===== config.mk =====
export PLATFORM = ihp-sg13g2
export DESIGN_NAME = handshake_responder_2b
export DESIGN_NICKNAME = d
export VERILOG_FILES = /design/src/rtl/handshake_responder_2b_pkg.sv /design/src/rtl/handshake_responder_2b_sync.sv /design/src/rtl/handshake_responder_2b.sv
export SDC_FILE = /design/constraint.sdc
export NUM_CORES = 1
export LEC_CHECK = 0
export BUFFER_PORTS_ARGS = -buffer_cell sg13g2_buf_4
export CAP_MARGIN = 0
export CORE_MARGIN = 20
export CORE_UTILIZATION = 50
export DETAILED_ROUTE_END_ITERATION = 6
export GPL_ROUTABILITY_DRIVEN = 0
export GPL_TIMING_DRIVEN = 0
export PLACE_DENSITY = 0.84
export SLEW_MARGIN = 40
export SYNTH_ARGS = -nofsm -noshare
export SYNTH_HDL_FRONTEND = slang
export SYNTH_SLANG_ARGS = --single-unit
export TNS_END_PERCENT = 5

===== constraint.sdc =====
create_clock -name clk -period 1.8 [get_ports clk]
set_input_delay 0.27 -clock clk [delete_from_list [all_inputs] [get_ports clk]]
set_output_delay 0.27 -clock clk [all_outputs]
set_load 0.01 [all_outputs]

===== src/rtl/handshake_responder_2b_pkg.sv =====
// Package hs_pkg: shared types and defaults for handshake_responder_2b.
//   hs_state_t       - responder FSM state encoding (IDLE / DELIVER / ACK)
//   HS_SYNC_DEFAULT  - default depth of the request synchroniser
package hs_pkg;

    typedef enum logic [1:0] {
        HS_IDLE    = 2'd0,
        HS_DELIVER = 2'd1,
        HS_ACK     = 2'd2
    } hs_state_t;

    localparam int HS_SYNC_DEFAULT = 2;

endpackage


===== src/rtl/handshake_responder_2b_sync.sv =====
// hs_sync: SYNC_STAGES-deep flop chain bringing an asynchronous level into clk.
// Ports:
//   clk  in   system clock
//   rst  in   asynchronous reset, active-high; clears every stage to 0
//   d    in   asynchronous input level
//   q    out  synchronised level (output of the last stage)
module hs_sync
    import hs_pkg::*;
#(
    parameter int SYNC_STAGES = HS_SYNC_DEFAULT
) (
    input  logic clk,
    input  logic rst,
    input  logic d,
    output logic q
);

    logic [SYNC_STAGES-1:0] sync_q;
    logic [SYNC_STAGES-1:0] sync_d;

    // Shift towards the MSB; bit 0 is the metastability-catching stage.
    always_comb begin
        sync_d = {sync_q[SYNC_STAGES-2:0], d};
    end

    always_ff @(posedge clk or posedge rst) begin
        if (rst) begin
            sync_q <= '0;
        end else begin
            sync_q <= sync_d;
        end
    end

    assign q = sync_q[SYNC_STAGES-1];

endmodule


===== src/rtl/handshake_responder_2b.sv =====
// handshake_responder_2b: clocked receiver for a 4-phase req/ack channel.
// The asynchronous request is synchronised, the bundled sel/data are captured
// once the synchronised request is seen, the word is offered to a consumer on
// a valid/ready port, and ack is returned only after the consumer accepts.
// One wrapping transaction counter is kept per arbiter channel.
//
// Consumer handshake: a word transfers on a rising clk edge where out_valid
// and out_ready are both 1; out_valid, out_sel and out_data stay stable until
// that edge, and out_ready has no effect while out_valid is 0.
//
// Optional feature macro: HS_TIMEOUT_EN (ACK-state timeout with sticky error).
//
// Ports:
//   clk, rst      clock, asynchronous active-high reset
//   req_in        asynchronous request from the arbiter
//   sel_in        channel select, stable while req_in=1
//   data_in       bundled data word, stable while req_in=1
//   ack_out       registered acknowledge back to the arbiter
//   out_valid     captured word available to the consumer
//   out_ready     consumer accepts the word
//   out_sel       channel of the captured word
//   out_data      captured word
//   cnt0, cnt1    completed transactions per channel (wrap)
//   busy          FSM is not IDLE
//   timeout_err   sticky timeout flag (0 unless HS_TIMEOUT_EN)
module handshake_responder_2b
    import hs_pkg::*;
#(
    parameter int DATA_W      = 8,
    parameter int SYNC_STAGES = HS_SYNC_DEFAULT,
    parameter int CNT_W       = 8,
    parameter int TIMEOUT_CYC = 255
) (
    input  logic              clk,
    input  logic              rst,
    input  logic              req_in,
    input  logic              sel_in,
    input  logic [DATA_W-1:0] data_in,
    output logic              ack_out,
    output logic              out_valid,
    input  logic              out_ready,
    output logic              out_sel,
    output logic [DATA_W-1:0] out_data,
    output logic [CNT_W-1:0]  cnt0,
    output logic [CNT_W-1:0]  cnt1,
    output logic              busy,
    output logic              timeout_err
);

    logic req_s;

    hs_sync #(
        .SYNC_STAGES(SYNC_STAGES)
    ) u_req_sync (
        .clk(clk),
        .rst(rst),
        .d  (req_in),
        .q  (req_s)
    );

    hs_state_t         state_q,     state_d;
    logic              out_valid_q, out_valid_d;
    logic              ack_q,       ack_d;
    logic              out_sel_q,   out_sel_d;
    logic [DATA_W-1:0] out_data_q,  out_data_d;
    logic [CNT_W-1:0]  cnt0_q,      cnt0_d;
    logic [CNT_W-1:0]  cnt1_q,      cnt1_d;
    logic              capture_ok;

`ifdef HS_TIMEOUT_EN
    localparam int             TMO_W    = $clog2(TIMEOUT_CYC + 1);
    localparam logic [TMO_W-1:0] TMO_LAST = TMO_W'(TIMEOUT_CYC);

    logic [TMO_W-1:0] tmo_cnt_q, tmo_cnt_d;
    logic             tmo_err_q, tmo_err_d;
    logic             armed_q,   armed_d;

    // After a timeout the request still reads high; a fresh capture must wait
    // until the request has been seen low again.
    assign capture_ok = armed_q;
`else
    assign capture_ok = 1'b1;
`endif

    always_comb begin
        state_d     = state_q;
        out_valid_d = out_valid_q;
        ack_d       = ack_q;
        out_sel_d   = out_sel_q;
        out_data_d  = out_data_q;
        cnt0_d      = cnt0_q;
        cnt1_d      = cnt1_q;
`ifdef HS_TIMEOUT_EN
        tmo_cnt_d   = tmo_cnt_q;
        tmo_err_d   = tmo_err_q;
        armed_d     = armed_q;
        if (!req_s) begin
            armed_d = 1'b1;
        end
`endif

        case (state_q)
            HS_IDLE: begin
                // Bundled data is settled by the time req_s rises.
                if (req_s && capture_ok) begin
                    out_sel_d   = sel_in;
                    out_data_d  = data_in;
                    out_valid_d = 1'b1;
                    state_d     = HS_DELIVER;
                end
            end

            HS_DELIVER: begin
                // A req_s drop here is a protocol violation and is ignored:
                // the word is still delivered and acknowledged.
                if (out_ready) begin
                    out_valid_d = 1'b0;
                    ack_d       = 1'b1;
                    state_d     = HS_ACK;
                    if (out_sel_q) begin
                        cnt1_d = cnt1_q + CNT_W'(1);
                    end else begin
                        cnt0_d = cnt0_q + CNT_W'(1);
                    end
`ifdef HS_TIMEOUT_EN
                    tmo_cnt_d = '0;
`endif
                end
            end

            HS_ACK: begin
                if (!req_s) begin
                    ack_d   = 1'b0;
                    state_d = HS_IDLE;
                end
`ifdef HS_TIMEOUT_EN
                else if (tmo_cnt_q == TMO_LAST) begin
                    tmo_err_d = 1'b1;
                    ack_d     = 1'b0;
                    armed_d   = 1'b0;
                    state_d   = HS_IDLE;
                end else begin
                    tmo_cnt_d = tmo_cnt_q + TMO_W'(1);
                end
`endif
            end

            default: begin
                state_d     = HS_IDLE;
                out_valid_d = 1'b0;
                ack_d       = 1'b0;
            end
        endcase
    end

    always_ff @(posedge clk or posedge rst) begin
        if (rst) begin
            state_q     <= HS_IDLE;
            out_valid_q <= 1'b0;
            ack_q       <= 1'b0;
            out_sel_q   <= 1'b0;
            out_data_q  <= '0;
            cnt0_q      <= '0;
            cnt1_q      <= '0;
        end else begin
            state_q     <= state_d;
            out_valid_q <= out_valid_d;
            ack_q       <= ack_d;
            out_sel_q   <= out_sel_d;
            out_data_q  <= out_data_d;
            cnt0_q      <= cnt0_d;
            cnt1_q      <= cnt1_d;
        end
    end

`ifdef HS_TIMEOUT_EN
    always_ff @(posedge clk or posedge rst) begin
        if (rst) begin
            tmo_cnt_q <= '0;
            tmo_err_q <= 1'b0;
            armed_q   <= 1'b1;
        end else begin
            tmo_cnt_q <= tmo_cnt_d;
            tmo_err_q <= tmo_err_d;
            armed_q   <= armed_d;
        end
    end

    assign timeout_err = tmo_err_q;
`else
    assign timeout_err = 1'b0;
`endif

    assign ack_out   = ack_q;
    assign out_valid = out_valid_q;
    assign out_sel   = out_sel_q;
    assign out_data  = out_data_q;
    assign cnt0      = cnt0_q;
    assign cnt1      = cnt1_q;
    assign busy      = (state_q != HS_IDLE);

endmodule


==> flow_metrics.tcl, run 1 <==
set metrics [dict create \
    status "completed" \
    syn-num-nets 125 \
    ir_worst_vdd_mv 7.55 \
    cts_resized 0 \
    p_per_area_mw_per_mm2 782 \
    path_max_fanout 8 \
    drc 0 \
    yosys.area_share.simple_pct 13.7 \
    synth_area_leaders "dfrbpq_1 (63%), mux2_1 (6.8%), xor2_1 (6.6%)" \
    layout-drive-gt1-share_pct 30.4 \
    crit_required_ns 1.91 \
    rsz0062_at_grt "false" \
    fin_nets 185 \
    setup-tns-final_ns 0 \
    io_buffers 40 \
    setup_ws_ns 0.452 \
    area_delta_synth_final_pct 30.4 \
    tightestPinTransition_ns 0.236 \
    die_w_um 109 \
    avgSynthCellArea_um2 21.6 \
    finalCriticalPeriod_ns 1.35 \
    seqCellArea_mm2 0.00152 \
    grt_usage_pct 5.34 \
    numCtsBuffers 9 \
    worstSetupStartpointType "register" \
    drv_fanout 0 \
    cts_sinks 31 \
    multiInputGateArea_um2 782 \
    cp-end-kind "register" \
    hold_buffers 0 \
    cts_tree "built" \
    fillers 186 \
    routedWlPerCell_um 24.7 \
    maxCapViolCount 0 \
    yosys_warnings 1 \
    via_per_inst 5.45 \
    clk_latency_ns 0.23 \
    yosysTopAreaCellShare_pct 62.9 \
    core_area_mm2 0.00444 \
    grt_pass1_wl_um 6700 \
    vias 932 \
    synth_comb_area_leader "simple AND/OR/NAND/NOR gates" \
    num_tap_cells 0 \
    fin_skew_ns 0.00740 \
    diodes 0 \
    synth_top_cell_by_area "dfrbpq_1" \
    rows 17 \
    setup_viol 0 \
    yosys-top-cells-count "dfrbpq_1 (31), xor2_1 (11), inv_1 (10)" \
    dr.first_iter.drc_count 72 \
    synth_area_mm2 0.00241 \
    grt_max_degree 9 \
    synth_xor_area_share_pct 9.62 \
    synth.most_common_cell "dfrbpq_1" \
    crit_type "register to register" \
    finalHoldViolCount 0 \
    clk_pin_slew_ns 0.05 \
    die-height_um 109 \
    wirelength_um 4230 \
    synth_cell_types 21 \
    io_pins 42 \
    postSynthCellCount 112 \
    cts_root_buf "buf_2" \
    max_slew_margin_pct 90.6 \
    hold_class "input pin to register" \
    grt_pass1_vias 1031 \
    hpwl_um 3410 \
    antenna_found_initial 0 \
    synthFlopType "dfrbpq_1" \
    ys_ff_latch 31 \
    overflow 0 \
    drv_slew 0 \
    fin_crit_sh_pct 74.9 \
    crit_arrival_ns 1.46 \
    yosys-mux-area-fraction_pct 6.76 \
    cts_buffer_depth 2 \
    cts-htree-levels 3 \
    ant_nets 0 \
    timing.fmax_mhz 742 \
    drt_pass1_iterations 4 \
    initial_utilization_pct 54.4 \
    place_ws_ns 0.485 \
    die-area_mm2 0.0120 \
    yosysSeqAreaShare_pct 62.9 \
    synth-compound-area-share_pct 2.25 \
    power.leakage_uw 0.108 \
    cts_setup_buffers 0 \
]
-- flip-flops by register name, summed over array words and instances, names as in the netlist --
register,count
out_sel,1
state_q,2
ack_out,1
cnt1,8
u_req_sync.sync_q,2
cnt0,8
out_valid,1
out_data,8
-- cells in the final DEF, fill, tap and decap left out --
cell type | Yosys | final
nand2_1 | 7 | 7
inv_1 | 10 | 11
nand3b_1 | 2 | 2
dfrbpq_1 | 31 | 31
or2_1 | 1 | 1
buf_8 | 1 | 1
xnor2_1 | 5 | 5
tielo | 1 | 1
a21oi_1 | 2 | 2
xor2_1 | 11 | 11
nor4_1 | 6 | 6
nand3_1 | 4 | 4
buf_1 | 2 | 11
nor3_1 | 8 | 8
mux2_1 | 9 | 9
buf_4 | 1 | 41
nor2_1 | 3 | 3
nand4_1 | 1 | 1
nand2b_1 | 2 | 2
buf_2 | 0 | 9
o21ai_1 | 4 | 4
nor4_2 | 1 | 1
-- cell type report --
cell class | instances | area share (%)
clock inverters | 1 | 0.173
plain buffers | 4 | 1.67
flip-flops and latches | 31 | 48.2
clock buffers | 9 | 2.59
repair buffers | 49 | 20.5
inverters | 10 | 1.73
tie cells | 1 | 0.231
multi-input cells | 66 | 24.8
-- cell families after synthesis --
| logic type | after synthesis |
|---|---|
| compound gates | 6 |
| xor+xnor | 16 |
| buf+inv | 14 |
| flops | 31 |
| mux | 9 |
| other cells | 1 |
| simple gates | 35 |
-- power breakdown --
part	total [µW]	switching, µW	internal [µW]
Combinational	779	318	461
Sequential	1440	145	1300
Clock	243	143	99.2
Total	2460	606	1860
-- critical path: stages (launching register included) --
cell and delay [ns]:
dfrbpq_1 0.20, buf_8 0.08, buf_1 0.14, nand3b_1 0.22
buf_4 0.13, buf_1 0.15, nor4_2 0.17, xor2_1 0.13
-- per-stage QoR --
| step | instance area [µm²] | total power (µW) | instances | utilization, % | hold WS [ns] |
|---|---|---|---|---|---|
| 2_1_floorplan | 2410 | 1800 | 112 | - | 0.184 |
| 3_3_place_gp | 3000 | 2200 | 152 | 67.4 | 0.185 |
| 3_5_place_dp | 3060 | 2250 | 161 | 68.9 | 0.191 |
| 4_1_cts | 3150 | 2490 | 171 | 70.9 | 0.112 |
| 5_1_grt | 3150 | 2590 | 171 | 70.9 | 0.0810 |
| 6_report | 3150 | 2460 | 171 | 70.9 | 0.121 |
-- final timing paths --
path	start	end	slack, ns	cells past startpoint
min in group asynchronous	rst	state_q[1]	0.37	3
worst min-delay path	req_in	u_req_sync.sync_q[0]	0.12	1
worst max-delay path	state_q[0]	cnt1[3]	0.45	7
worst max register to register	state_q[0]	cnt1[3]	0.45	7
worst min register to register	u_req_sync.sync_q[0]	u_req_sync.sync_q[1]	0.20	0
max in group asynchronous	rst	out_data[1]	1.14	4
-- metal layers --
layer	GRT usage, %	wire length [µm]	vias up
Metal1	-	-	519
Metal2	12.4	2110	411
Metal3	9.34	2110	2
Metal4	0	9	0
Metal5	0	0	-
Power figures use the tool's default switching activity.
==> run 2, diff against run 1 <==
==> constraint.sdc (replaced) <==
create_clock -name clk -period 1.3 [get_ports clk]
set_input_delay 0.195 -clock clk [delete_from_list [all_inputs] [get_ports clk]]
set_output_delay 0.195 -clock clk [all_outputs]
set_load 0.01 [all_outputs]
==> run 2 against run 1 <==
Non-clock buffer count rose by 1. Clock skew hardly changed. Worst setup slack got worse by 0.36 ns. Critical path type unchanged. Critical endpoint unchanged. Largest cell class unchanged. Largest power group unchanged. Highest routed layer unchanged.
==> flow_metrics.tcl, run 2 (synthesis gave the netlist of run 1 again) <==
set metrics [dict create \
    status "completed" \
    drt_pass1_iterations 4 \
    num_tap_cells 0 \
    crit_required_ns 1.41 \
    max_slew_margin_pct 90.2 \
    final_cell_mix "buf_4 (41), dfrbpq_1 (31), inv_1 (11), xor2_1 (11), buf_1 (11)" \
    ir_worst_vdd_mv 10.4 \
    fin_skew_ns 0.00733 \
    hold_class "input pin to register" \
    timing.rr.end "cnt1[3]" \
    grt_max_degree 9 \
    vias 935 \
    area_delta_synth_final_pct 30.7 \
    power_frac_seq_pct 58.4 \
    worstSetupStartpointType "register" \
    crit_type "register to register" \
    cts_buffer_depth 2 \
    cts-htree-levels 3 \
    io_buffers 40 \
    rows 17 \
    numCtsBuffers 9 \
    p_int_uw 2580 \
    setup_viol 0 \
    die-area_mm2 0.0120 \
    dr.first_iter.drc_count 48 \
    r2r_slack_ns 0.09 \
    diodes 0 \
    final_cells 172 \
    wirelength_um 4250 \
    crit_arrival_ns 1.32 \
    via_per_inst 5.44 \
    drc 0 \
    tightestPinTransition_ns 0.245 \
    grt_pass1_vias 1032 \
    place_area_mm2 0.00306 \
    wl_metal2_um 2140 \
    swShare_pct 24.6 \
    cp-end-kind "register" \
    fin_area_mm2 0.00316 \
    whs_endpoint "u_req_sync.sync_q[0]" \
    io_pins 42 \
    layout-drive-gt1-share_pct 30.8 \
    setup_ws_ns 0.0925 \
    drv_fanout 0 \
    r2r_start "state_q[0]" \
    hold_buffers 0 \
    hp-start "req_in" \
    clk_latency_ns 0.24 \
    initial_utilization_pct 54.4 \
    finalHoldViolCount 0 \
    hpwl_um 3410 \
    layout_commonest_cell "buf_4" \
    ant_nets 0 \
    pwr-share-comb_pct 31.7 \
    p_per_area_mw_per_mm2 1080 \
    rsz0062_at_grt "false" \
    die-height_um 109 \
    cts_tree "built" \
    grt_usage_pct 5.36 \
    switchingPower_uw 841 \
    fin_crit_sh_pct 92.9 \
    placed_cells_incl_taps 161 \
    antenna_found_initial 0 \
    final_util_pct 71.1 \
    min_delay_path_depth 1 \
    core_area_mm2 0.00444 \
    die_w_um 109 \
    cts_root_buf "buf_2" \
    power.leakage_uw 0.107 \
    pwr-share-clk_pct 9.9 \
    drv_slew 0 \
    wl_metal4_um 25 \
    place_ws_ns -0.0147 \
    cts_sinks 31 \
    grt_pass1_wl_um 6720 \
    path_max_fanout 8 \
    overflow 0 \
    worstRegToRegCells 7 \
    timing.fmax_mhz 828 \
    fin_nets 186 \
    wl_metal3_um 2090 \
    routedWlPerCell_um 24.7 \
    clk_pin_slew_ns 0.05 \
    finalCriticalPeriod_ns 1.21 \
    maxCapViolCount 0 \
]
==> run 2: changes by cell type in the layout (fill, tap and decap cells not counted), sizes merged <==
cell	previous run	this run
buf	62	63
==> run 2: per-stage QoR <==
stage	power (µW)	TNS, ns	hold slack (ns)
floorplan	2490	0	0.184
global placement	3040	0	0.185
detailed placement	3110	-0.0169	0.191
CTS	3450	0	0.0371
global route	3600	0	0.00604
finish	3420	0	0.0444
==> run 2: worst max-delay path by stage <==
stage	slack, ns	end	startpoint
global route	0.01	cnt1[2]	state_q[0]
finish	0.09	cnt1[3]	state_q[0]
global placement	0.14	cnt1[4]	rst
floorplan	0.36	ack_out	rst
CTS	0.03	cnt1[3]	state_q[0]
detailed placement	-0.01	cnt1[3]	state_q[0]
==> run 2: final cells by class <==
| type | instances | area [µm²] |
|---|---|---|
| timing repair buffer | 50 | 655 |
| clock inverter | 1 | 5.44 |
| multi-input combinational | 66 | 782 |
| fill | 187 | 1280 |
| tie | 1 | 7.26 |
| buffer | 4 | 52.6 |
| clock buffer | 9 | 81.6 |
| sequential | 31 | 1520 |
| inverter | 10 | 54.4 |
==> run 2: critical path, cell delays in order (launching register included) <==
cell      delay, ns
dfrbpq_1       0.20
buf_8          0.08
buf_1          0.14
nand3b_1       0.16
buf_4          0.11
buf_2          0.11
nor4_2         0.15
xor2_1         0.13
==> run 2: layer usage <==
metal / vias up / track usage [%] / part of all wire [%]
Metal5: - / 0 / 0
Metal4: 0 / 0 / 0.59
Metal3: 6 / 9.34 / 49
Metal2: 407 / 12.5 / 50
Metal1: 522 / - / -
==> run 2: timing repair <==
| action | 4_1_cts | 5_1_grt |
|---|---|---|
| setup buffers | 1 | 0 |
| gates resized for setup | 0 | 1 |
| setup endpoints to repair | 5 | 5 |
| pin swaps | 1 | 1 |
==> run 2: power groups by stage <==
stage	Sequential [µW]	Combinational (µW)	Clock, µW
after CTS	2000	1100	351
after detailed placement	2010	1100	0
final	2000	1080	337
after floorplan	2040	449	0
after global routing	2040	1170	389
after global placement	2020	1020	0
==> run 3, diff against run 2 <==
==> constraint.sdc (replaced) <==
create_clock -name clk -period 1.4 [get_ports clk]
set_input_delay 0.21 -clock clk [delete_from_list [all_inputs] [get_ports clk]]
set_output_delay 0.21 -clock clk [all_outputs]
set_load 0.01 [all_outputs]
==> run 3 against run 2 <==
Maximum frequency is 8.7% lower. Wire length hardly changed. Non-clock buffer count is 1 higher. Total power is 7.2% lower. Utilization is 0.12 points higher. Global-route usage hardly changed. Final area is 0.17% higher. Sequential share of layout area is 0.083 points lower. Combinational power is 6% lower. Clock power is 7.1% lower. Largest cell class unchanged. Critical endpoint unchanged.
==> flow_metrics.tcl, run 3 (synthesis gave the netlist of run 1 again) <==
set metrics [dict create \
    status "completed" \
    power.leakage_uw 0.107 \
    die_w_um 109 \
    vias 931 \
    diodes 0 \
    io_buffers 40 \
    max_slew_margin_pct 90.4 \
    placed_cells_incl_taps 161 \
    tightestPinTransition_ns 0.242 \
    critPathMaxStageDelay_ns 0.20 \
    antenna_found_initial 0 \
    cp-end-kind "register" \
    crit_type "register to register" \
    final_cells 173 \
    cts_resized 0 \
    die-area_mm2 0.0120 \
    r2r_start "state_q[0]" \
    rsz0062_at_grt "false" \
    hpwl_um 3410 \
    hold_class "input pin to register" \
    drv_fanout 0 \
    finalHoldViolCount 0 \
    io_pins 42 \
    hold_buffers 0 \
    maxCapViolCount 0 \
    wirelength_um 4250 \
    die-height_um 109 \
    clk_latency_ns 0.24 \
    fillers 185 \
    timing.rr.end "cnt1[3]" \
    ir_worst_vdd_mv 9.69 \
    num_tap_cells 0 \
    grt_pass1_vias 1031 \
    p_per_area_mw_per_mm2 1000 \
    grt_pass1_wl_um 6700 \
    hp-start "req_in" \
    grt_usage_pct 5.34 \
    total_power_uw 3170 \
    crit_required_ns 1.51 \
    layout-drive-gt1-share_pct 30.1 \
    cts_buffer_depth 2 \
    numCtsBuffers 9 \
    r2r_slack_ns 0.08 \
    cts_tree "built" \
    final_util_pct 71.2 \
    cts_sinks 31 \
    ant_nets 0 \
    finalCriticalPeriod_ns 1.32 \
    worstRegToRegCells 7 \
    area_delta_synth_final_pct 31.0 \
    grt_max_degree 9 \
    setup-tns-final_ns 0 \
    setup_viol 0 \
    initial_utilization_pct 54.4 \
    cp_top_family "buffers and inverters" \
    whs_endpoint "u_req_sync.sync_q[0]" \
    timing.fmax_mhz 756 \
    seqCellArea_mm2 0.00152 \
    path_max_fanout 8 \
    rows 17 \
    cts-htree-levels 3 \
    path_buf_inv 4 \
    min_delay_path_depth 1 \
    overflow 0 \
    crit_top_cell "buf_1" \
    fin_skew_ns 0.00808 \
    via_per_inst 5.38 \
    drc 0 \
    routedWlPerCell_um 24.6 \
    crit_chain "buf_8 -> buf_1 -> nand3b_1 -> buf_4 -> buf_1 -> nor4_2 -> xor2_1" \
    core_area_mm2 0.00444 \
    multiInputGateArea_um2 782 \
    fin_nets 187 \
    worstSetupStartpointType "register" \
    dr.first_iter.drc_count 75 \
    cp_slowest_cell "dfrbpq_1" \
    final_cell_mix "buf_4 (41), dfrbpq_1 (31), buf_1 (13)" \
    layout_commonest_cell "buf_4" \
    drt_pass1_iterations 4 \
    crit_arrival_ns 1.43 \
    fin_crit_sh_pct 94.5 \
    cts_root_buf "buf_2" \
    clk_pin_slew_ns 0.05 \
    drv_slew 0 \
]
==> run 3: cell types whose count changed in the layout (fill, tap and decap cells not counted) <==
cell and delta:
buf_1 +2, buf_2 -1
==> run 3: area by class of cell <==
| cell class | count | share of cell area (%) |
|---|---|---|
| clock buffer | 9 | 2.58 |
| timing repair buffer | 51 | 20.9 |
| clock inverter | 1 | 0.172 |
| inverter | 10 | 1.72 |
| sequential | 31 | 48.0 |
| multi-input combinational | 66 | 24.7 |
| tie | 1 | 0.229 |
| buffer | 4 | 1.66 |
==> run 3: timing repair <==
action,CTS,global route
endpoints found under the setup margin,0,2
endpoints found under the hold margin,0,0
setup buffers,0,2
==> run 3: per-layer routing <==
layer / up-vias / GRT usage [%] / share of wire, % / wire length [µm]
Metal1: 524 / - / - / -
Metal4: 0 / 0 / 0.16 / 7
Metal2: 405 / 12.4 / 50 / 2140
Metal3: 2 / 9.34 / 50 / 2100
Metal5: - / 0 / 0 / 0
==> run 3: worst max path at each step <==
stage,end,slack [ns],start,depth (start not counted)
after CTS,cnt1[3],0.06,state_q[0],7
after global placement,cnt1[4],0.23,rst,2
final,cnt1[3],0.08,state_q[0],7
after floorplan,ack_out,0.45,rst,1
after detailed placement,cnt1[3],0.09,state_q[0],7
after global routing,cnt1[2],0.006,state_q[0],7
==> run 3: metrics by stage <==
step	setup WS, ns	hold WS (ns)	instance area [µm²]
floorplan	0.446	0.184	2410
global placement	0.230	0.185	3000
detailed placement	0.0853	0.191	3060
CTS	0.0594	0.0521	3150
global route	0.00553	0.0210	3160
finish	0.0774	0.0599	3160
==> run 3: report_power, final <==
group	internal (µW)	switching [µW]
Combinational	597	409
Sequential	1670	186
Clock	127	186
==> run 3: worst reg2reg max path, stage by stage (launching register included) <==
cell,delay (ns)
dfrbpq_1,0.20
buf_8,0.08
buf_1,0.14
nand3b_1,0.20
buf_4,0.13
buf_1,0.15
nor4_2,0.17
xor2_1,0.13
